This run uses the ASAP7 PDK with modified .lib files. The gates' delay, capacitance and power values were changed, so the results differ from those of the original ASAP7. The other PDK files (.lef, .gds, wire RC) are unchanged.

File: config.mk
export PLATFORM = asap7
export DESIGN_NAME = row_scan_controller
export DESIGN_NICKNAME = d
export VERILOG_FILES = /design/src/rtl/row_scan_controller.sv
export SDC_FILE = /design/constraint.sdc
export NUM_CORES = 1
export LEC_CHECK = 0
export BUFFER_PORTS_ARGS = -buffer_cell BUFx2_ASAP7_75t_R
export CAP_MARGIN = 10
export CORE_MARGIN = 2
export CORE_UTILIZATION = 40
export CORNER = TC
export CTS_CLUSTER_SIZE = 30
export DETAILED_ROUTE_END_ITERATION = 10
export GPL_TIMING_DRIVEN = 0
export MAX_ROUTING_LAYER = M5
export SLEW_MARGIN = 20
export SYNTH_ARGS = -nofsm -noshare
export SYNTH_HDL_FRONTEND = slang
export SYNTH_SLANG_ARGS = --single-unit
export TC_NLDM_LIB_FILES = /design/modified/asap7sc7p5t_AO_RVT_TT_nldm_211120.lib /design/modified/asap7sc7p5t_INVBUF_RVT_TT_nldm_220122.lib /design/modified/asap7sc7p5t_OA_RVT_TT_nldm_211120.lib /design/modified/asap7sc7p5t_SIMPLE_RVT_TT_nldm_211120.lib /design/modified/asap7sc7p5t_SEQ_RVT_TT_nldm_220123.lib
File: constraint.sdc
# times in ps, capacitances in fF
create_clock -name clk -period 500 [get_ports clk]
set_input_delay 0 -clock clk [delete_from_list [all_inputs] [get_ports clk]]
set_output_delay 0 -clock clk [all_outputs]
set_load 2 [all_outputs]
File: src/rtl/row_scan_controller.sv
// row_scan_controller: sole driver of the 7442 row decoder select. Scans a
// ROWS x COLS switch matrix, synchronizes and debounces the active-low column
// returns, and publishes key press/release events over a valid/ready port.
//
//   state  | meaning
//   IDLE   | scan stopped, row_sel parked at 4'hF (no row driven)
//   SETTLE | row driven, letting columns settle through the synchronizer
//   SAMPLE | capture the row's synchronized, inverted column returns
//   EMIT   | debounce one column per cycle, possibly load one event
//   HOLD   | pad the row out to DWELL cycles, then advance or stop

module row_scan_controller #(
  parameter int ROWS     = 10,
  parameter int COLS     = 8,
  parameter int SETTLE   = 4,
  parameter int DWELL    = 16,
  parameter int DEBOUNCE = 3,
  localparam int KW      = (ROWS * COLS > 1) ? $clog2(ROWS * COLS) : 1
) (
  input  logic                 clk,
  input  logic                 reset_n,
  input  logic                 enable,
  output logic [3:0]           row_sel,
  input  logic [COLS-1:0]      col_n,
  output logic                 evt_valid,
  input  logic                 evt_ready,
  output logic [KW-1:0]        evt_key,
  output logic                 evt_press,
  output logic [ROWS*COLS-1:0] key_state,
  output logic                 frame_done
);

  localparam int NK  = ROWS * COLS;
  localparam int CW  = (COLS > 1) ? $clog2(COLS) : 1;
  localparam int RCW = $clog2(DWELL + 1);

  localparam logic [2:0] IDLE   = 3'd0;
  localparam logic [2:0] SETTLE_S = 3'd1;
  localparam logic [2:0] SAMPLE = 3'd2;
  localparam logic [2:0] EMIT   = 3'd3;
  localparam logic [2:0] HOLD   = 3'd4;

  logic [2:0]      state;
  logic [3:0]      row;
  logic [3:0]      next_row;
  logic [RCW-1:0]  rc;
  logic [CW-1:0]   col;
  logic [COLS-1:0] sync1;
  logic [COLS-1:0] sync2;
  logic [COLS-1:0] row_raw;
  logic [2:0]      cnt [NK];
  logic [KW-1:0]   key_idx;
  logic            raw;
  logic            slot_free;
  logic            cnt_full;

  assign key_idx   = KW'(row) * KW'(COLS) + KW'(col);
  assign raw       = row_raw[col];
  assign slot_free = !evt_valid || evt_ready;
  // The key has now differed for DEBOUNCE consecutive scans.
  assign cnt_full  = ({1'b0, cnt[key_idx]} + 4'd1) >= 4'(DEBOUNCE);
  assign next_row  = (row == 4'(ROWS - 1)) ? 4'd0 : row + 4'd1;

  // Two-flop synchronizer for the asynchronous column returns (idle = released).
  always_ff @(posedge clk or negedge reset_n) begin
    if (!reset_n) begin
      sync1 <= '1;
      sync2 <= '1;
    end else begin
      sync1 <= col_n;
      sync2 <= sync1;
    end
  end

  // Row sequencer: every row lasts exactly DWELL cycles; enable only checked at row end.
  always_ff @(posedge clk or negedge reset_n) begin
    if (!reset_n) begin
      state      <= IDLE;
      row        <= '0;
      rc         <= '0;
      col        <= '0;
      row_sel    <= 4'hF;
      row_raw    <= '0;
      frame_done <= 1'b0;
    end else begin
      frame_done <= 1'b0;
      case (state)
        IDLE: begin
          if (enable) begin
            state   <= SETTLE_S;
            row     <= '0;
            row_sel <= '0;
            rc      <= '0;
          end
        end
        SETTLE_S: begin
          rc <= rc + 1'b1;
          if (rc == RCW'(SETTLE - 1)) state <= SAMPLE;
        end
        SAMPLE: begin
          rc      <= rc + 1'b1;
          row_raw <= ~sync2;
          col     <= '0;
          state   <= EMIT;
        end
        EMIT: begin
          rc <= rc + 1'b1;
          if (col == CW'(COLS - 1)) state <= HOLD;
          else                      col   <= col + 1'b1;
        end
        HOLD: begin
          if (rc == RCW'(DWELL - 1)) begin
            rc  <= '0;
            row <= next_row;
            if (row == 4'(ROWS - 1)) frame_done <= 1'b1;
            if (enable) begin
              state   <= SETTLE_S;
              row_sel <= next_row;
            end else begin
              state   <= IDLE;
              row_sel <= 4'hF;
            end
          end else begin
            rc <= rc + 1'b1;
          end
        end
        default: begin
          state   <= IDLE;
          row_sel <= 4'hF;
        end
      endcase
    end
  end

  // Per-key debounce and event slot; a key only toggles when its event is loaded.
  always_ff @(posedge clk or negedge reset_n) begin
    if (!reset_n) begin
      for (int i = 0; i < NK; i++) cnt[i] <= '0;
      key_state <= '0;
      evt_valid <= 1'b0;
      evt_key   <= '0;
      evt_press <= 1'b0;
    end else begin
      if (evt_valid && evt_ready) evt_valid <= 1'b0;
      if (state == EMIT) begin
        if (raw == key_state[key_idx]) begin
          cnt[key_idx] <= '0;
        end else if (!cnt_full) begin
          cnt[key_idx] <= cnt[key_idx] + 3'd1;
        end else if (slot_free) begin
          evt_key            <= key_idx;
          evt_press          <= raw;
          evt_valid          <= 1'b1;
          key_state[key_idx] <= ~key_state[key_idx];
          cnt[key_idx]       <= '0;
        end else begin
          // Slot busy: park at the threshold so the key retries next frame.
          cnt[key_idx] <= 3'(DEBOUNCE - 1);
        end
      end
    end
  end

endmodule

File: asap7_excerpts/config.mk
# From asap7/config.mk (excerpt)
# The design's config.mk overrides what is set with ?=.
export DONT_USE_CELLS          = *x1p*_ASAP7* *xp*_ASAP7*
export DONT_USE_CELLS          += SDF* ICG*
export IO_PLACER_H             ?= M4
export IO_PLACER_V             ?= M5
export MIN_ROUTING_LAYER       ?= M2
export MIN_CLK_ROUTING_LAYER   ?= M4
export MAX_ROUTING_LAYER       ?= M7
File: asap7_excerpts/tech.lef
# From asap7/lef/asap7_tech_1x_201209.lef (excerpt)
LAYER M1
  TYPE ROUTING ;
  DIRECTION VERTICAL ;
  PITCH 0.036 ;
  WIDTH 0.018 ;
END M1
LAYER M2
  TYPE ROUTING ;
  DIRECTION HORIZONTAL ;
  WIDTH 0.018 ;
  PITCH 0.045 0.036 ;
END M2
LAYER M3
  TYPE ROUTING ;
  DIRECTION VERTICAL ;
  PITCH 0.036 ;
  WIDTH 0.018 ;
END M3
LAYER M4
  TYPE ROUTING ;
  DIRECTION HORIZONTAL ;
  PITCH 0.048 ;
  WIDTH 0.024 ;
END M4
LAYER M5
  TYPE ROUTING ;
  DIRECTION VERTICAL ;
  PITCH 0.048 ;
  WIDTH 0.024 ;
END M5
LAYER M6
  TYPE ROUTING ;
  DIRECTION HORIZONTAL ;
  PITCH 0.064 ;
  WIDTH 0.032 ;
END M6
LAYER M7
  TYPE ROUTING ;
  DIRECTION VERTICAL ;
  PITCH 0.064 ;
  WIDTH 0.032 ;
  TYPE ROUTING ;
  DIRECTION VERTICAL ;
END M7
# From asap7/lef/asap7sc7p5t_28_R_1x_220121a.lef (excerpt)
SITE asap7sc7p5t
  CLASS CORE ;
  SIZE 0.054 BY 0.270 ;
END asap7sc7p5t
File: asap7_excerpts/setRC.tcl
# From asap7/setRC.tcl (excerpt)
# Resistance in kohm and capacitance in fF, per um of wire. Final timing uses extracted values instead.
set_layer_rc -layer M2 -resistance 4.62311E-02 -capacitance 1.84542E-01
set_layer_rc -layer M3 -resistance 3.63251E-02 -capacitance 1.53955E-01
set_layer_rc -layer M4 -resistance 2.03083E-02 -capacitance 1.89434E-01
set_layer_rc -layer M5 -resistance 1.93005E-02 -capacitance 1.71593E-01
set_layer_rc -layer M6 -resistance 1.18619E-02 -capacitance 1.76146E-01
set_layer_rc -layer M7 -resistance 1.25311E-02 -capacitance 1.47030E-01
set_wire_rc -signal -resistance 3.23151E-02 -capacitance 1.73323E-01
set_wire_rc -clock -resistance 5.13971E-02 -capacitance 1.44549E-01
File: asap7_excerpts/modified/cells.lib
/* modified .lib: these are not the original PDK's values */
/* An excerpt, not the whole library; the values are the modified ones that the flow read. It holds,
   for a selection of cell families, the type with the most instances after synthesis (run 1). It
   also covers part of the worst setup path after synthesis (run 1). Some of that path's arcs have
   their delay table, with only the index points near the path's slews and loads. Where several
   tables fit an arc's edges, the slowest sets its delay; tables that set no delay on this path are
   left out. The other tables are samples, cut to their first index points. All files have the units
   and conditions of the first. Everything else is left out. */
/* /design/modified/asap7sc7p5t_AO_RVT_TT_nldm_211120.lib (modified) */
library (asap7sc7p5t_AO_RVT_TT_nldm_211120) {
  delay_model : table_lookup;
  capacitive_load_unit (1,ff);
  leakage_power_unit : "1pW";
  time_unit : "1ps";
  voltage_unit : "1V";
  input_threshold_pct_fall : 50;
  input_threshold_pct_rise : 50;
  nom_voltage : 0.7;
  output_threshold_pct_fall : 50;
  output_threshold_pct_rise : 50;
  slew_lower_threshold_pct_fall : 10;
  slew_lower_threshold_pct_rise : 10;
  slew_upper_threshold_pct_fall : 90;
  slew_upper_threshold_pct_rise : 90;
  lu_table_template (delay_template_7x7_x1) {
    variable_1 : input_net_transition;
    variable_2 : total_output_net_capacitance;
  }
  cell (AO21x1_ASAP7_75t_R) {
    area : 0.08748;
    leakage_power () {
      value : 262.079;
    }
    pin (Y) {
      direction : output;
      function : "(A1 * A2) + (B)";
      timing () {
        related_pin : "A2";
        timing_sense : positive_unate;
        timing_type : combinational;
        cell_fall (delay_template_7x7_x1) {
          index_1 ("5, 10, 20");
          index_2 ("0.72, 1.44, 2.88");
          values ( \
            "14.5525, 16.8752, 20.9023", \
            "15.6471, 17.9726, 21.9196", \
            "17.9707, 20.2898, 24.3073" \
          );
        }
      }
    }
    pin (A1) {
      direction : input;
      capacitance : 0.483742;
      rise_capacitance : 0.483742;
      fall_capacitance : 0.476307;
    }
    pin (A2) {
      direction : input;
      capacitance : 0.495917;
      rise_capacitance : 0.495917;
      fall_capacitance : 0.495561;
    }
    pin (B) {
      direction : input;
      capacitance : 0.496541;
      rise_capacitance : 0.491124;
      fall_capacitance : 0.496541;
    }
  }
  cell (AOI21x1_ASAP7_75t_R) {
    area : 0.11664;
    pin (Y) {
      direction : output;
      function : "(!A1 * !B) + (!A2 * !B)";
      timing () {
        related_pin : "B";
        timing_sense : negative_unate;
        timing_type : combinational;
        when : "(A1 * !A2)";
        cell_rise (delay_template_7x7_x1) {
          index_1 ("5, 10");
          index_2 ("0.36, 0.72");
          values ( \
            "6.77753, 7.9126", \
            "7.93462, 9.05066" \
          );
        }
      }
    }
    pin (A1) {
      direction : input;
      capacitance : 0.967892;
      rise_capacitance : 0.955982;
      fall_capacitance : 0.967892;
    }
    pin (A2) {
      direction : input;
      capacitance : 0.838061;
      rise_capacitance : 0.838061;
      fall_capacitance : 0.837345;
    }
    pin (B) {
      direction : input;
      capacitance : 0.986902;
      rise_capacitance : 0.986902;
      fall_capacitance : 0.985188;
    }
  }
}
/* /design/modified/asap7sc7p5t_INVBUF_RVT_TT_nldm_220122.lib (modified) */
library (asap7sc7p5t_INVBUF_RVT_TT_nldm_211120) {
  lu_table_template (delay_template_7x7_x1) {
    variable_1 : input_net_transition;
    variable_2 : total_output_net_capacitance;
  }
  power_lut_template (power_template_7x7_x1) {
    variable_1 : input_transition_time;
    variable_2 : total_output_net_capacitance;
  }
  cell (BUFx2_ASAP7_75t_R) {
    area : 0.0729;
    leakage_power () {
      value : 215.553;
    }
    pin (Y) {
      direction : output;
      function : "A";
      timing () {
        related_pin : "A";
        timing_sense : positive_unate;
        timing_type : combinational;
        cell_fall (delay_template_7x7_x1) {
          index_1 ("10, 20, 40, 80, 160");
          index_2 ("2.88, 5.76");
          values ( \
            "19.9732, 24.4998", \
            "23.0644, 27.5333", \
            "28.7426, 33.2869", \
            "36.5884, 41.3667", \
            "47.4761, 52.6005" \
          );
        }
      }
      internal_power () {
        related_pin : "A";
        rise_power (power_template_7x7_x1) {
          index_1 ("5, 10");
          index_2 ("1.44, 2.88, 5.76");
          values ( \
            "0.234621, 0.24584, 0.255972", \
            "0.2297, 0.239988, 0.251462" \
          );
        }
      }
    }
    pin (A) {
      direction : input;
      capacitance : 0.42208;
      rise_capacitance : 0.42208;
      fall_capacitance : 0.422042;
    }
  }
  cell (INVx1_ASAP7_75t_R) {
    area : 0.04374;
    leakage_power () {
      value : 68.5528;
    }
    pin (Y) {
      direction : output;
      function : "!A";
      timing () {
        related_pin : "A";
        timing_sense : negative_unate;
        timing_type : combinational;
        cell_rise (delay_template_7x7_x1) {
          index_1 ("5, 10");
          index_2 ("0.72, 1.44");
          values ( \
            "5.45665, 7.77459", \
            "6.87249, 9.17656" \
          );
        }
      }
    }
    pin (A) {
      direction : input;
      capacitance : 0.43395;
      rise_capacitance : 0.43395;
      fall_capacitance : 0.433753;
    }
  }
}
/* /design/modified/asap7sc7p5t_OA_RVT_TT_nldm_211120.lib (modified) */
library (asap7sc7p5t_OA_RVT_TT_nldm_211120) {
  lu_table_template (delay_template_7x7_x1) {
    variable_1 : input_net_transition;
    variable_2 : total_output_net_capacitance;
  }
  cell (OA21x2_ASAP7_75t_R) {
    area : 0.10206;
    leakage_power () {
      value : 229.39;
    }
    pin (Y) {
      direction : output;
      function : "(A1 * B) + (A2 * B)";
      timing () {
        related_pin : "A2";
        timing_sense : positive_unate;
        timing_type : combinational;
        cell_fall (delay_template_7x7_x1) {
          index_1 ("10, 20");
          index_2 ("2.88, 5.76, 11.52");
          values ( \
            "25.4338, 30.5298, 39.5294", \
            "28.2367, 33.3457, 42.3304" \
          );
        }
      }
    }
    pin (A1) {
      direction : input;
      capacitance : 0.488122;
      rise_capacitance : 0.481488;
      fall_capacitance : 0.488122;
    }
    pin (A2) {
      direction : input;
      capacitance : 0.514704;
      rise_capacitance : 0.513853;
      fall_capacitance : 0.514704;
    }
    pin (B) {
      direction : input;
      capacitance : 0.503936;
      rise_capacitance : 0.503936;
      fall_capacitance : 0.497298;
    }
  }
}
/* /design/modified/asap7sc7p5t_SIMPLE_RVT_TT_nldm_211120.lib (modified) */
library (asap7sc7p5t_SIMPLE_RVT_TT_nldm_211120) {
  lu_table_template (delay_template_7x7_x1) {
    variable_1 : input_net_transition;
    variable_2 : total_output_net_capacitance;
  }
  power_lut_template (power_template_7x7_x1) {
    variable_1 : input_transition_time;
    variable_2 : total_output_net_capacitance;
  }
  cell (AND3x1_ASAP7_75t_R) {
    area : 0.08748;
    leakage_power () {
      value : 218.649;
    }
    pin (Y) {
      direction : output;
      function : "(A * B * C)";
      internal_power () {
        related_pin : "C";
        rise_power (power_template_7x7_x1) {
          index_1 ("5, 10");
          index_2 ("0.72, 1.44, 2.88");
          values ( \
            "0.164416, 0.171588, 0.179297", \
            "0.159009, 0.165853, 0.173608" \
          );
        }
      }
    }
    pin (A) {
      direction : input;
      capacitance : 0.412828;
      rise_capacitance : 0.412371;
      fall_capacitance : 0.412828;
    }
    pin (B) {
      direction : input;
      capacitance : 0.387111;
      rise_capacitance : 0.387111;
      fall_capacitance : 0.378771;
    }
    pin (C) {
      direction : input;
      capacitance : 0.386603;
      rise_capacitance : 0.386603;
      fall_capacitance : 0.377494;
    }
  }
  cell (AND4x1_ASAP7_75t_R) {
    area : 0.10206;
    pin (Y) {
      direction : output;
      function : "(A * B * C * D)";
      timing () {
        related_pin : "D";
        timing_sense : positive_unate;
        timing_type : combinational;
        cell_fall (delay_template_7x7_x1) {
          index_1 ("10, 20");
          index_2 ("0.72, 1.44, 2.88");
          values ( \
            "14.0193, 16.2021, 20.1286", \
            "16.9209, 19.0674, 22.9991" \
          );
        }
      }
    }
    pin (A) {
      direction : input;
      capacitance : 0.416234;
      rise_capacitance : 0.415424;
      fall_capacitance : 0.416234;
    }
    pin (B) {
      direction : input;
      capacitance : 0.386765;
      rise_capacitance : 0.386765;
      fall_capacitance : 0.378818;
    }
    pin (C) {
      direction : input;
      capacitance : 0.384513;
      rise_capacitance : 0.384513;
      fall_capacitance : 0.375263;
    }
    pin (D) {
      direction : input;
      capacitance : 0.397445;
      rise_capacitance : 0.397445;
      fall_capacitance : 0.388361;
    }
  }
  cell (NAND2x1_ASAP7_75t_R) {
    area : 0.08748;
    leakage_power () {
      value : 133.204;
    }
    pin (Y) {
      direction : output;
      function : "(!A) + (!B)";
      timing () {
        related_pin : "A";
        timing_sense : negative_unate;
        timing_type : combinational;
        cell_rise (delay_template_7x7_x1) {
          index_1 ("5, 10, 20");
          index_2 ("0.72, 1.44");
          values ( \
            "7.05643, 9.07208", \
            "8.2229, 10.3047", \
            "10.7105, 12.7531" \
          );
        }
      }
    }
    pin (A) {
      direction : input;
      capacitance : 0.693128;
      rise_capacitance : 0.693128;
      fall_capacitance : 0.66778;
    }
    pin (B) {
      direction : input;
      capacitance : 0.693232;
      rise_capacitance : 0.69219;
      fall_capacitance : 0.693232;
    }
  }
  cell (NOR2x1_ASAP7_75t_R) {
    area : 0.08748;
    leakage_power () {
      value : 128.018;
    }
    pin (Y) {
      direction : output;
      function : "(!A * !B)";
      timing () {
        related_pin : "A";
        timing_sense : negative_unate;
        timing_type : combinational;
        cell_rise (delay_template_7x7_x1) {
          index_1 ("5, 10");
          index_2 ("0.72, 1.44");
          values ( \
            "9.49606, 12.3667", \
            "11.0345, 13.9278" \
          );
        }
      }
    }
    pin (A) {
      direction : input;
      capacitance : 0.911238;
      rise_capacitance : 0.877006;
      fall_capacitance : 0.911238;
    }
    pin (B) {
      direction : input;
      capacitance : 0.925634;
      rise_capacitance : 0.925634;
      fall_capacitance : 0.923386;
    }
  }
  cell (OR3x1_ASAP7_75t_R) {
    area : 0.08748;
    leakage_power () {
      value : 137.313;
    }
    pin (Y) {
      direction : output;
      function : "(A) + (B) + (C)";
    }
    pin (A) {
      direction : input;
      capacitance : 0.467292;
      rise_capacitance : 0.467292;
      fall_capacitance : 0.465635;
    }
    pin (B) {
      direction : input;
      capacitance : 0.436919;
      rise_capacitance : 0.427977;
      fall_capacitance : 0.436919;
    }
    pin (C) {
      direction : input;
      capacitance : 0.437145;
      rise_capacitance : 0.427369;
      fall_capacitance : 0.437145;
    }
  }
  cell (OR4x1_ASAP7_75t_R) {
    area : 0.10206;
    pin (Y) {
      direction : output;
      function : "(A) + (B) + (C) + (D)";
      timing () {
        related_pin : "B";
        timing_sense : positive_unate;
        timing_type : combinational;
        cell_fall (delay_template_7x7_x1) {
          index_1 ("5, 10, 20");
          index_2 ("0.72, 1.44, 2.88");
          values ( \
            "27.127, 30.341, 35.5646", \
            "27.9306, 31.1529, 36.363", \
            "29.6537, 32.8673, 38.0769" \
          );
        }
      }
    }
    pin (A) {
      direction : input;
      capacitance : 0.470978;
      rise_capacitance : 0.470978;
      fall_capacitance : 0.468073;
    }
    pin (B) {
      direction : input;
      capacitance : 0.435965;
      rise_capacitance : 0.427448;
      fall_capacitance : 0.435965;
    }
    pin (C) {
      direction : input;
      capacitance : 0.432744;
      rise_capacitance : 0.424253;
      fall_capacitance : 0.432744;
    }
    pin (D) {
      direction : input;
      capacitance : 0.448113;
      rise_capacitance : 0.438286;
      fall_capacitance : 0.448113;
    }
  }
  cell (TIEHIx1_ASAP7_75t_R) {
    area : 0.04374;
    leakage_power () {
      value : 1.76243;
    }
    pin (H) {
      direction : output;
      function : "1";
    }
  }
  cell (XNOR2x2_ASAP7_75t_R) {
    area : 0.16038;
    leakage_power () {
      value : 354.805;
    }
    pin (Y) {
      direction : output;
      function : "(A * B) + (!A * !B)";
      timing () {
        related_pin : "A";
        timing_sense : positive_unate;
        timing_type : combinational;
        when : "B";
        cell_rise (delay_template_7x7_x1) {
          index_1 ("5, 10, 20");
          index_2 ("1.44, 2.88");
          values ( \
            "27.4832, 32.1214", \
            "28.9323, 33.5699", \
            "31.7538, 36.376" \
          );
        }
      }
    }
    pin (A) {
      direction : input;
      capacitance : 0.933749;
      rise_capacitance : 0.929657;
      fall_capacitance : 0.933749;
    }
    pin (B) {
      direction : input;
      capacitance : 0.902734;
      rise_capacitance : 0.902734;
      fall_capacitance : 0.802339;
    }
  }
}
/* /design/modified/asap7sc7p5t_SEQ_RVT_TT_nldm_220123.lib (modified) */
library (asap7sc7p5t_SEQ_RVT_TT_nldm_220123) {
  lu_table_template (delay_template_7x7) {
    variable_1 : input_net_transition;
    variable_2 : total_output_net_capacitance;
  }
  power_lut_template (passive_power_template_7x1) {
    variable_1 : input_transition_time;
  }
  cell (DFFASRHQNx1_ASAP7_75t_R) {
    area : 0.37908;
    leakage_power () {
      value : 637.707;
    }
    pin (QN) {
      direction : output;
      function : "IQN";
      timing () {
        related_pin : "CLK";
        timing_sense : non_unate;
        timing_type : rising_edge;
        cell_fall (delay_template_7x7) {
          index_1 ("5, 10");
          index_2 ("1.44, 2.88, 5.76, 11.52");
          values ( \
            "62.7836, 72.5934, 87.0969, 110.441", \
            "64.6465, 74.461, 88.9645, 112.314" \
          );
        }
      }
    }
    pin (CLK) {
      direction : input;
      capacitance : 0.379577;
      rise_capacitance : 0.379577;
      fall_capacitance : 0.378099;
      internal_power () {
        when : "(!D * !RESETN * !SETN * !QN)";
        rise_power (passive_power_template_7x1) {
          index_1 ("5, 10, 20");
          values ( \
            "0.37649, 0.372392, 0.365511" \
          );
        }
      }
    }
    pin (D) {
      direction : input;
      capacitance : 0.460577;
      rise_capacitance : 0.460577;
      fall_capacitance : 0.458179;
    }
    pin (RESETN) {
      direction : input;
      capacitance : 0.606628;
      rise_capacitance : 0.606628;
      fall_capacitance : 0.604606;
    }
    pin (SETN) {
      direction : input;
      capacitance : 0.885149;
      rise_capacitance : 0.883337;
      fall_capacitance : 0.885149;
    }
    ff (IQN,IQNN) {
      clear : "!SETN";
      clocked_on : "CLK";
      next_state : "!D";
      preset : "!RESETN";
    }
  }
}
The following results are with the modified .lib, not the original.
# Cells and area after synthesis (run 1), for the excerpt's cell types
# synth_cell_usage
cell,count,area_um2
DFFASRHQNx1,373,141.397
INVx1,257,11.241
BUFx2,230,16.767
AND3x1,186,16.271
OR3x1,186,16.271
NAND2x1,154,13.472
AO21x1,120,10.498
OA21x2,114,11.635
NOR2x1,73,6.386
AND4x1,71,7.246
AOI21x1,53,6.182
OR4x1,39,3.980
XNOR2x2,1,0.160
TIEHIx1,1,0.044
other types (24),437,51.438
total,2295,312.989

# Cell delays on the worst setup path before layout (run 1)
# OpenSTA, ideal clock, no wires.
# synth_path_start
path_type,register -> register
launch_clk_at_ps,0.0
# synth_arcs
cell,pins,edge_in_out,in_slew_ps,fanout,output_load_fF,arc_delay_ps
DFFASRHQNx1,CLK->QN,rise->fall,0.0,5,3.10,71.8
BUFx2,A->Y,fall->fall,42.7,10,5.58,33.5
BUFx2,A->Y,fall->fall,20.4,10,5.13,26.7
AO21x1,A2->Y,fall->fall,18.7,1,0.45,16.8
AO222x2,A2->Y,fall->fall,6.3,1,0.45,31.4
AO222x2,A2->Y,fall->fall,9.4,1,0.44,32.0
OR4x1,B->Y,fall->fall,9.4,1,0.50,26.8
AO21x2,A2->Y,fall->fall,9.8,5,4.46,24.3
OA21x2,A2->Y,fall->fall,16.3,8,3.38,28.1
BUFx2,A->Y,fall->fall,16.0,10,3.78,23.2
BUFx2,A->Y,fall->fall,14.9,10,3.88,23.1
AND4x1,D->Y,fall->fall,15.2,1,0.99,16.3
AOI21x1,B->Y,fall->rise,8.2,1,0.46,7.8
# synth_path_end
arrival_ps,361.9
required_time_ps,478.0
slack_ps,116.1

The following results are with the modified .lib, not the original.
==> summary.md, run 1 <==
| Metric | Value |
|---|---|
| Drt first-iter violations | 888 |
| Max Cap Viol | 0 |
| FF-to-FF path depth | 13 |
| Logic pwr share | 58.8% |
| # DRC | 0 |
| Tightest Pin Transition | 230 ps |
| Number of nets in the layout | 2891 |
| Final period util | 100% |
| Number of routed nets with antenna violations | 0 |
| Share of layout cells above drive strength 1 | 28.5% |
| RSZ-0062 raised after global routing | false |
| Initial cell density of the core | 40.3% |
| NetSw | 0.00188 W |
| Die ar. | 1020 sq um |
| Simple logic cell fraction of the synthesized area | 24.9% |
| Largest net degree at the start of global routing | 86 |
| Most frequent cells in the layout | 404 x BUFx2, 373 x DFFASRHQNx1, 373 x TIEHIx1 |
| Complex-gate fraction of the synthesized area | 20.5% |
| Xor and xnor area share after synthesis | 0.0512% |
| # rows | 103 |
| Post-synth top area cell | DFFASRHQNx1 |
| VDD IR-drop max | 5.36 mV |
| Yosys warnings | 1 |
| Detailed Route WL | 12500 um |
| Final Non-Filler Cells | 3155 |
| Sequential Power Share | 22.4% |
| WL/cell | 3.95 um |
| Crit path max fanout | 10 |
| Pint | 0.00230 W |
| Syn avg cell area | 0.136 sq um |
| Status | complete, but fails checks |
| Pins Over Slew Limit | 0 |
| Top cell type's share of synthesized area | 45.2% |
| Clk_skew | 10.2 ps |
| Failing checks | negative setup slack |
| First-pass GRT wire length | 16800 um |
| Clk Latency, worst-skew pair | 82 ps |
| Number of buffers created by CTS | 25 |
| Vias per inst | 8.90 |
| Power Total | 0.00418 W |
| Synth Flop Type | DFFASRHQNx1 |
| Fin util | 46.7% |
| Vias in the first global route | 23000 |
| Yosys reg bits | 373 |
| Lkg Pwr | 487 nW |
| Fin worst setup slack | -1.92 ps |
| Placed wire-length estimate | 8950 um |
| Gr usage total | 18.1% |
| Power per Cell Area | 11500 nW/um^2 |
| Register area share after synthesis | 45.2% |
| H-tree levels | 1 |
| Clock Power Share | 18.8% |
| Clk sinks | 373 |
| Root buf cell | BUFx8 |
| Crit end category | register |
| Sw frac | 44.9% |
| Largest family of logic cells by synthesized area | simple AND/OR/NAND/NOR gates |
| Total core area | 776 sq um |
| Buffers on Ports | 105 |
| CTS tree | done |
| Adder-Cell Fraction of Synth Area | 0% |
| Min-Delay Path Class | in -> async |
| Max Fclk | 1990 MHz |
| Clock tree buffer depth | 3 |
| Synth area leaders | DFFASRHQNx1 45%, BUFx2 5.4%, AND3x1 5.2% |
| CP arrival | 563 ps |
| Worst slew margin | 28.1% |
| Clock slew at reported path FFs | 13 ps |
| Vias | 28100 |
| Die width | 32.0 um |
| Required time of the critical path | 561 ps |
| Routability Congestion | 0.779 |
| Mapped cell area | 313 sq um |
| Post-layout min period | 502 ps |
| Crit path kind | reg -> reg |
| Grt total ovfl | 0 |
| Drt first pass iters | 7 |
| Final hold violation count | 0 |
| Ant diodes | 0 |
| Setup Viol. Count Final | 7 |
| Layout Area Growth over Synthesis | 15.9% |
| Die height | 32.0 um |
| Cells after synthesis | 2295 |
| Commonest non-fill, non-tap cell in the layout | BUFx2 |
| Placed Instances | 3034 |
| Crit path launch type | register |
| Post-synthesis cell type count | 38 |
| Async set-reset flop share out of synthesis | 100% |
| I/O pin total | 106 |
[through the flow]
step	worst slack (ps)	hold slack, ps	area [sq um]	setup TNS, ps
floorplan	116	-28.8	329	0
global placement	-267	2.28	344	-13585
detailed placement	-30.2	2.34	346	-1318
CTS	2.24	4.01	362	0
global route	3.11	4.45	363	0
finish	-1.92	3.52	363	-3.29
[synthesized netlist by cell type (10+ instances only)]
master	n
INVx1	257
AO221x1	11
AO22x1	47
OA211x2	71
AOI21x1	53
OA21x2	114
AO32x1	45
OR2x2	10
AO21x1	120
OR5x1	26
OAI21x1	43
NOR2x1	73
AND4x1	71
OR4x1	39
OR3x1	186
DFFASRHQNx1	373
AND2x2	113
BUFx2	230
AND3x1	186
NAND2x1	154
[area by class of cell]
class / count / area, sq um
buffer: 239 / 17.9
clock buffer: 35 / 8.49
clock inverter: 10 / 2.11
fill: 4134 / 414
inverter: 257 / 11.3
multi-input combinational: 1423 / 142
sequential: 373 / 141
tap: 258 / 7.52
tie: 373 / 16.3
timing repair buffer: 187 / 15.4
[registers in the layout, summed over array words and instances (netlist names), 3 cells and up]
signal     flops
sync2          8
row_sel        4
state          3
key_state     80
sync1          8
row            4
row_raw        8
evt_key        7
cnt          240
rc             5
col            3
[cells by family after synthesis]
group / Yosys count
AOI/OAI and AO/OA: 560
buffers and inverters: 498
xor gates and xnor gates: 1
other: 1
and+or+nand+nor: 862
DFF: 373
[per-layer routing]
layer | GRT usage, % | up-vias | wire length (um) | share of wire (%)
M4 | 7.53 | 374 | 2330 | 19
M2 | 30.3 | 15600 | 3910 | 31
M7 | - | - | 0 | 0
M1 | - | 8772 | - | -
M5 | 2.87 | 0 | 442 | 3.5
M3 | 27.4 | 3311 | 5800 | 46
M6 | - | 0 | 0 | 0
[worst paths after layout]
kind / startpoint / to / slack, ps
max: col[1]$_DFFE_PN0P_ / key_state[65]$_DFFE_PN0P_ / -2
min: reset_n / cnt[186]$_DFFE_PN0P_ / 4
max reg2reg: col[1]$_DFFE_PN0P_ / key_state[65]$_DFFE_PN0P_ / -2
min reg2reg: sync1[4]$_DFF_PN1_ / sync2[4]$_DFF_PN1_ / 46
max in group asynchronous: reset_n / row_sel[2]$_DFFE_PN1P_ / 299
min in group clk: evt_ready / evt_valid$_DFF_PN0_ / 9
[critical path, stage by stage (launching register included)]
cell         delay (ps)
DFFASRHQNx1          78
INVx2                24
BUFx2                40
BUFx2                42
OA211x2              45
NOR2x1               11
AOI221x1             18
OR4x1                42
AO21x2               29
OA21x2               39
BUFx2                38
BUFx2                33
AND4x1               20
AOI21x1              10
[power by group through the flow]
stage               sequential (W)  combinational [W]  clock [W]
floorplan                 0.000944            0.00161          0
global placement          0.000954            0.00228          0
detailed placement        0.000953            0.00229          0
CTS                       0.000937            0.00234   0.000783
global route              0.000939            0.00244   0.000810
finish                    0.000936            0.00246   0.000786
[repair_timing]
item | CTS | global route
gates resized for setup | 2 | 7
pin swaps | 1 | 0
hold endpoints to repair | 195 | 42
setup buffers | 5 | 0
setup endpoints to repair | 94 | 142
hold buffers | 68 | 3
Power figures use the tool's default switching activity.
==> run 2, diff against run 1 <==
--- a/config.mk
+++ b/config.mk
@@ -5,11 +5,13 @@
 export SDC_FILE = /design/constraint.sdc
 export NUM_CORES = 1
 export LEC_CHECK = 0
+export ABC_AREA = 1
 export BUFFER_PORTS_ARGS = -buffer_cell BUFx2_ASAP7_75t_R
 export CAP_MARGIN = 10
 export CORE_MARGIN = 2
 export CORE_UTILIZATION = 40
 export CORNER = TC
+export CTS_CLUSTER_DIAMETER = 20
 export CTS_CLUSTER_SIZE = 30
 export DETAILED_ROUTE_END_ITERATION = 10
 export GPL_TIMING_DRIVEN = 0
The following results are with the modified .lib, not the original.
==> summary.md, run 2 <==
| Metric | Value |
|---|---|
| Status | completed (was complete, but fails checks) |
| Final period util | 94.0% (was 100%) |
| Pint | 0.00282 W (was 0.00230 W) |
| CTS tree | done (unchanged) |
| Syn avg cell area | 0.132 sq um (was 0.136 sq um) |
| Grt total ovfl | 0 (unchanged) |
| RSZ-0062 raised after global routing | false (unchanged) |
| Required time of the critical path | 553 ps (was 561 ps) |
| Die width | 34.6 um (was 32.0 um) |
| CP arrival | 523 ps (was 563 ps) |
| Post-synthesis cell type count | 30 (was 38) |
| Layout Area Growth over Synthesis | 11.8% (was 15.9%) |
| Cells after synthesis | 2851 (was 2295) |
| Clock Power Share | 10.2% (was 18.8%) |
| Register area share after synthesis | 37.7% (was 45.2%) |
| Most frequent cell after synthesis | NAND2x1 (was DFFASRHQNx1) |
| WL/cell | 3.02 um (was 3.95 um) |
| Max Cap Viol | 0 (unchanged) |
| Yosys warnings | 1 (unchanged) |
| Reg with most FFs | cnt (unchanged) |
| Total negative setup slack | 0 ps (was -3.29 ps) |
| Post-synth top area cell | DFFASRHQNx1 (unchanged) |
| Post-synth top cells | 645 x NAND2x1, 464 x INVx1, 458 x NAND3x1 (was 373 x DFFASRHQNx1, 257 x INVx1, 230 x BUFx2) |
| Max Fclk | 2130 MHz (was 1990 MHz) |
| Crit path max fanout | 10 (unchanged) |
| Regs by FF count | cnt (240), key_state (80) (unchanged) |
| VDD IR-drop max | 4.45 mV (was 5.36 mV) |
| Min-Delay Path Class | in -> async (unchanged) |
| Commonest non-fill, non-tap cell in the layout | NAND2x1 (was BUFx2) |
| Die ar. | 1200 sq um (was 1020 sq um) |
| Vias in the first global route | 22800 (was 23000) |
| Final Non-Filler Cells | 3696 (was 3155) |
| Post-layout min period | 470 ps (was 502 ps) |
| Initial cell density of the core | 40.6% (was 40.3%) |
| H-tree levels | 1 (unchanged) |
| Synth Flop Type | DFFASRHQNx1 (unchanged) |
| Clock slew at reported path FFs | 22 ps (was 13 ps) |
| Largest net degree at the start of global routing | 88 (was 86) |
| Most frequent cells in the layout | 645 x NAND2x1, 464 x INVx1, 458 x NAND3x1 (was 404 x BUFx2, 373 x DFFASRHQNx1, 373 x TIEHIx1) |
| Vias | 27300 (was 28100) |
| Number of flip-flops under the largest register name | 240 (unchanged) |
| Gr usage total | 14.1% (was 18.1%) |
| Clk Latency, worst-skew pair | 77 ps (was 82 ps) |
| # rows | 112 (was 103) |
| Drt first pass iters | 4 (was 7) |
| Worst slew margin | 35.6% (was 28.1%) |
| Detailed Route WL | 11200 um (was 12500 um) |
| Final hold violation count | 0 (unchanged) |
| Tightest Pin Transition | 206 ps (was 230 ps) |
| Number of nets in the layout | 3427 (was 2891) |
| Async set-reset flop share out of synthesis | 100% (unchanged) |
| Wl on M2 | 4340 um (was 3910 um) |
| Clk_skew | 10.8 ps (was 10.2 ps) |
| Ant diodes | 0 (unchanged) |
| Placed wire-length estimate | 8040 um (was 8950 um) |
| Crit path launch type | register (unchanged) |
| # DRC | 0 (unchanged) |
| Sequential Power Share | 24.0% (was 22.4%) |
| Mapped cell area | 376 sq um (was 313 sq um) |
| Lkg Pwr | 493 nW (was 487 nW) |
| Buffers on Ports | 105 (unchanged) |
| Routability Congestion | 0.681 (was 0.779) |
| Share of layout cells above drive strength 1 | 13.9% (was 28.5%) |
| Top cell type's share of synthesized area | 37.7% (was 45.2%) |
| Pins Over Slew Limit | 0 (unchanged) |
| Crit path kind | reg -> reg (unchanged) |
| Setup Viol. Count Final | 0 (was 7) |
| Crit end category | register (unchanged) |
| Sw frac | 48.1% (was 44.9%) |
| I/O pin total | 106 (unchanged) |
| Synth area leaders | DFFASRHQNx1 38%, NAND3x1 20%, NAND2x1 15% (was DFFASRHQNx1 45%, BUFx2 5.4%, AND3x1 5.2%) |
| Die height | 34.6 um (was 32.0 um) |
| Routed wl M4 | 1230 um (was 2330 um) |
| M3 WL | 5380 um (was 5800 um) |
| Total core area | 924 sq um (was 776 sq um) |
| Power per Cell Area | 12900 nW/um^2 (was 11500 nW/um^2) |
| Number of routed nets with antenna violations | 0 (unchanged) |
| Placed Instances | 3613 (was 3034) |
| Vias per inst | 7.39 (was 8.90) |
| Clk sinks | 373 (unchanged) |
| Clock tree buffer depth | 3 (unchanged) |
| First-pass GRT wire length | 15500 um (was 16800 um) |
| CTS-repair resized insts | 0 (was 2) |
| Root buf cell | BUFx8 (unchanged) |
| Yosys reg bits | 373 (unchanged) |
| NetSw | 0.00261 W (was 0.00188 W) |
| Drt first-iter violations | 545 (was 888) |
| Logic pwr share | 65.7% (was 58.8%) |
| Number of buffers created by CTS | 16 (was 25) |
[run 2: layout make-up]
| class | count | area, sq um |
|---|---|---|
| Inverter | 473 | 20.8 |
| Tie cell | 373 | 16.3 |
| Multi-Input combinational cell | 1820 | 198 |
| Clock buffer | 17 | 5.02 |
| Buffer | 184 | 15.1 |
| Fill cell | 5180 | 505 |
| Tap cell | 281 | 8.19 |
| Timing Repair Buffer | 174 | 14.3 |
| Sequential cell | 373 | 141 |
| Clock inverter | 1 | 0.437 |
[run 2: per-stage QoR]
step                utilization, %  setup WS [ps]  area, sq um  total power (W)  hold slack [ps]
global placement              44.1           -271          408          0.00483             2.36
finish                        45.4           30.2          420          0.00542             6.51
detailed placement            44.3           49.0          409          0.00483             2.41
floorplan                        -            170          392          0.00413            -28.8
CTS                           45.3           36.8          419          0.00539             1.21
global route                  45.4           17.0          420          0.00556             5.60
[run 2: cells by family after synthesis]
family	Yosys count	share of synthesized area (%)
buffers and inverters	657	9.57
and+or+nand+nor	1376	41.2
other	1	0.0116
DFF	373	37.7
AOI/OAI and AO/OA	444	11.6
[run 2: path summary, 6_finish.rpt]
path | slack [ps] | cells past startpoint | start | endpoint
setup / recovery | 30 | 16 | col[0]$_DFFE_PN0P_ | evt_valid$_DFF_PN0_
hold / removal | 7 | 8 | reset_n | key_state[73]$_DFFE_PN0P_
setup reg to reg | 30 | 16 | col[0]$_DFFE_PN0P_ | evt_valid$_DFF_PN0_
hold reg to reg | 45 | 1 | sync1[0]$_DFF_PN1_ | sync2[0]$_DFF_PN1_
max in group asynchronous | 338 | 9 | reset_n | sync2[3]$_DFF_PN1_
min in group clk | 7 | 7 | col_n[4] | sync1[4]$_DFF_PN1_
[run 2: worst max-delay path: stages (launching register included)]
cell and delay [ps]:
DFFASRHQNx1 71, BUFx6f 26, BUFx3 31, NOR2x1 20, OAI21x1 11, NAND3x1 12
NAND3x1 9, AOI21x1 18, INVx1 11, NAND3x1 39, NAND2x1 32, AOI21x1 13
BUFx3 23, BUFx3 30, BUFx2 37, AO21x1 18, BUFx2 15
[run 2: power groups by stage]
stage / sequential [W] / clock, W / combinational [W]
global placement: 0.00133 / 0 / 0.00349
detailed placement: 0.00133 / 0 / 0.00350
finish: 0.00130 / 0.000555 / 0.00357
CTS: 0.00130 / 0.000558 / 0.00353
floorplan: 0.00132 / 0 / 0.00281
global route: 0.00131 / 0.000580 / 0.00367
[run 2: what timing repair did]
item | in CTS | in global routing
endpoints found under the hold margin | 295 | 35
setup buffers | 0 | 0
hold buffers | 61 | 2
[run 2: metal layers]
| layer | share of wire [%] | track usage [%] | vias to the layer above |
|---|---|---|---|
| M1 | - | - | 9642 |
| M2 | 39 | 26.8 | 15800 |
| M3 | 48 | 22.0 | 1710 |
| M4 | 11 | 2.47 | 142 |
| M5 | 1.9 | 1.38 | 0 |
| M6 | 0 | - | 0 |
| M7 | 0 | - | - |
==> run 3, diff against run 2 <==
--- a/config.mk
+++ b/config.mk
@@ -5,7 +5,6 @@
 export SDC_FILE = /design/constraint.sdc
 export NUM_CORES = 1
 export LEC_CHECK = 0
-export ABC_AREA = 1
 export BUFFER_PORTS_ARGS = -buffer_cell BUFx2_ASAP7_75t_R
 export CAP_MARGIN = 10
 export CORE_MARGIN = 2
The following results are with the modified .lib, not the original.
==> summary.md, run 3 (synthesis gave the netlist of run 1 again) <==
| Metric | Value |
|---|---|
| CTS tree | done (unchanged) |
| Total core area | 776 sq um (was 924 sq um) |
| Pins Over Slew Limit | 0 (unchanged) |
| # DRC | 0 (unchanged) |
| Final hold violation count | 0 (unchanged) |
| Fill cells | 4151 (was 5180) |
| Detailed Route WL | 12400 um (was 11200 um) |
| Max Fclk | 2000 MHz (was 2130 MHz) |
| Clock tree buffer depth | 3 (unchanged) |
| Setup Viol. Count Final | 0 (unchanged) |
| Number of nets in the layout | 2877 (was 3427) |
| Die ar. | 1020 sq um (was 1200 sq um) |
| Vias per inst | 8.94 (was 7.39) |
| Final period util | 100% (was 94.0%) |
| I/O pin total | 106 (unchanged) |
| Commonest non-fill, non-tap cell in the layout | BUFx2 (was NAND2x1) |
| Vias in the first global route | 22800 (about the same) |
| Root buf cell | BUFx8 (unchanged) |
| Die width | 32.0 um (was 34.6 um) |
| WL/cell | 3.99 um (was 3.02 um) |
| Total negative setup slack | 0 ps (unchanged) |
| Worst hold margin | 5.57 ps (was 6.51 ps) |
| Post-layout min period | 500 ps (was 470 ps) |
| RSZ-0062 raised after global routing | false (unchanged) |
| Tightest Pin Transition | 264 ps (was 206 ps) |
| Initial cell density of the core | 40.3% (was 40.6%) |
| Vias | 27900 (was 27300) |
| Status | completed (unchanged) |
| Crit path max fanout | 10 (unchanged) |
| Buffers on Ports | 105 (unchanged) |
| Layout Area Growth over Synthesis | 14.2% (was 11.8%) |
| Placed wire-length estimate | 8950 um (was 8040 um) |
| VDD IR-drop max | 4.78 mV (was 4.45 mV) |
| M3 WL | 5740 um (was 5380 um) |
| Wl on M2 | 3870 um (was 4340 um) |
| Lkg Pwr | 478 nW (was 493 nW) |
| Clock slew at reported path FFs | 19 ps (was 22 ps) |
| Clk sinks | 373 (unchanged) |
| Most frequent cells in the layout | 392 x BUFx2, 373 x DFFASRHQNx1, 373 x TIEHIx1 (was 645 x NAND2x1, 464 x INVx1, 458 x NAND3x1) |
| Max Cap Viol | 0 (unchanged) |
| Routability Congestion | 0.779 (was 0.681) |
| Clk Latency, worst-skew pair | 77 ps (about the same) |
| Reg with most FFs | cnt (unchanged) |
| Crit path kind | reg -> reg (unchanged) |
| Crit end category | register (unchanged) |
| Required time of the critical path | 554 ps (was 553 ps) |
| Regs by FF count | cnt (240), key_state (80) (unchanged) |
| Clk_skew | 8.86 ps (was 10.8 ps) |
| CP arrival | 554 ps (was 523 ps) |
| Drt first pass iters | 6 (was 4) |
| Number of routed nets with antenna violations | 0 (unchanged) |
| # rows | 103 (was 112) |
| Largest net degree at the start of global routing | 86 (was 88) |
| Crit path launch type | register (unchanged) |
| Power per Cell Area | 11100 nW/um^2 (was 12900 nW/um^2) |
| First-pass GRT wire length | 16700 um (was 15500 um) |
| Drt first-iter violations | 941 (was 545) |
| Ant diodes | 0 (unchanged) |
| Number of flip-flops under the largest register name | 240 (unchanged) |
| Min-Delay Path Class | in -> reg (was in -> async) |
| Post-route cell area | 357 sq um (was 420 sq um) |
| Grt total ovfl | 0 (unchanged) |
| Routed wl M4 | 2360 um (was 1230 um) |
| Number of buffers created by CTS | 16 (unchanged) |
| Die height | 32.0 um (was 34.6 um) |
| H-tree levels | 1 (unchanged) |
| Gr usage total | 18.0% (was 14.1%) |
| Share of layout cells above drive strength 1 | 27.6% (was 13.9%) |
| Power Total | 0.00395 W (was 0.00542 W) |
| DP Area | 346 sq um (was 409 sq um) |
| Worst slew margin | 17.5% (was 35.6%) |
-- run 3: repair_timing --
item                                    in CTS  in global routing
pin swaps                                    1                  0
gates resized for setup                      3                  5
hold endpoints to repair                   182                 55
hold buffers                                59                  4
setup buffers                                5                  1
endpoints found under the setup margin      90                149
-- run 3: report_power, final --
group          internal [W]  total [W]  leakage (nW)  switching, W
Combinational      0.000935    0.00247           343       0.00153
Clock              0.000293   0.000555          13.0      0.000261
Sequential         0.000890   0.000930           122     0.0000396
-- run 3: area by class of cell --
cell class	instances	area (sq um)	area share, %
Inverter	257	11.3	3.15
Buffer	241	18.1	5.06
Clock buffer	17	5.02	1.40
Multi-Input combinational cell	1423	142	39.8
Sequential cell	373	141	39.6
Tap cell	258	7.52	2.10
Timing Repair Buffer	180	15.0	4.21
Clock inverter	1	0.437	0.122
Tie cell	373	16.3	4.56
-- run 3: path summary, 6_finish.rpt --
| kind | from | slack [ps] | depth (start not counted) | end |
|---|---|---|---|---|
| setup / recovery | col[1]$_DFFE_PN0P_ | 0.02 | 13 | key_state[65]$_DFFE_PN0P_ |
| setup reg to reg | col[1]$_DFFE_PN0P_ | 0.02 | 13 | key_state[65]$_DFFE_PN0P_ |
| hold reg to reg | sync1[7]$_DFF_PN1_ | 41 | 1 | sync2[7]$_DFF_PN1_ |
| max in group asynchronous | reset_n | 283 | 10 | row_sel[3]$_DFFE_PN1P_ |
| hold / removal | col_n[0] | 6 | 7 | sync1[0]$_DFF_PN1_ |
| min in group asynchronous | reset_n | 7 | 8 | cnt[183]$_DFFE_PN0P_ |
-- run 3: per-layer routing --
metal / global-route usage, % / vias up / part of all wire [%]
M1: - / 8726 / -
M2: 30.2 / 15600 / 31
M3: 27.2 / 3232 / 46
M4: 7.49 / 393 / 19
M5: 2.99 / 0 / 3.9
M6: - / 0 / 0
M7: - / - / 0
-- run 3: critical path, cell delays in order, from the launching register on --
cell and delay, ps:
DFFASRHQNx1 68, INVx1 31, BUFx2 44, BUFx2 41, OA211x2 45, NOR2x1 12, AOI221x1 18, OR4x1 41
AO21x2 28, OA21x2 39, BUFx2 38, BUFx2 32, AND4x1 20, AOI21x1 10
-- run 3: stage by stage --
step	worst slack, ps	instances	util, %
after floorplan	116	2667	-
after global placement	-267	3030	44.4
after detailed placement	-30.2	3034	44.5
after CTS	0.995	3116	45.9
after global routing	0.230	3123	46.0
final	0.0202	3123	46.0
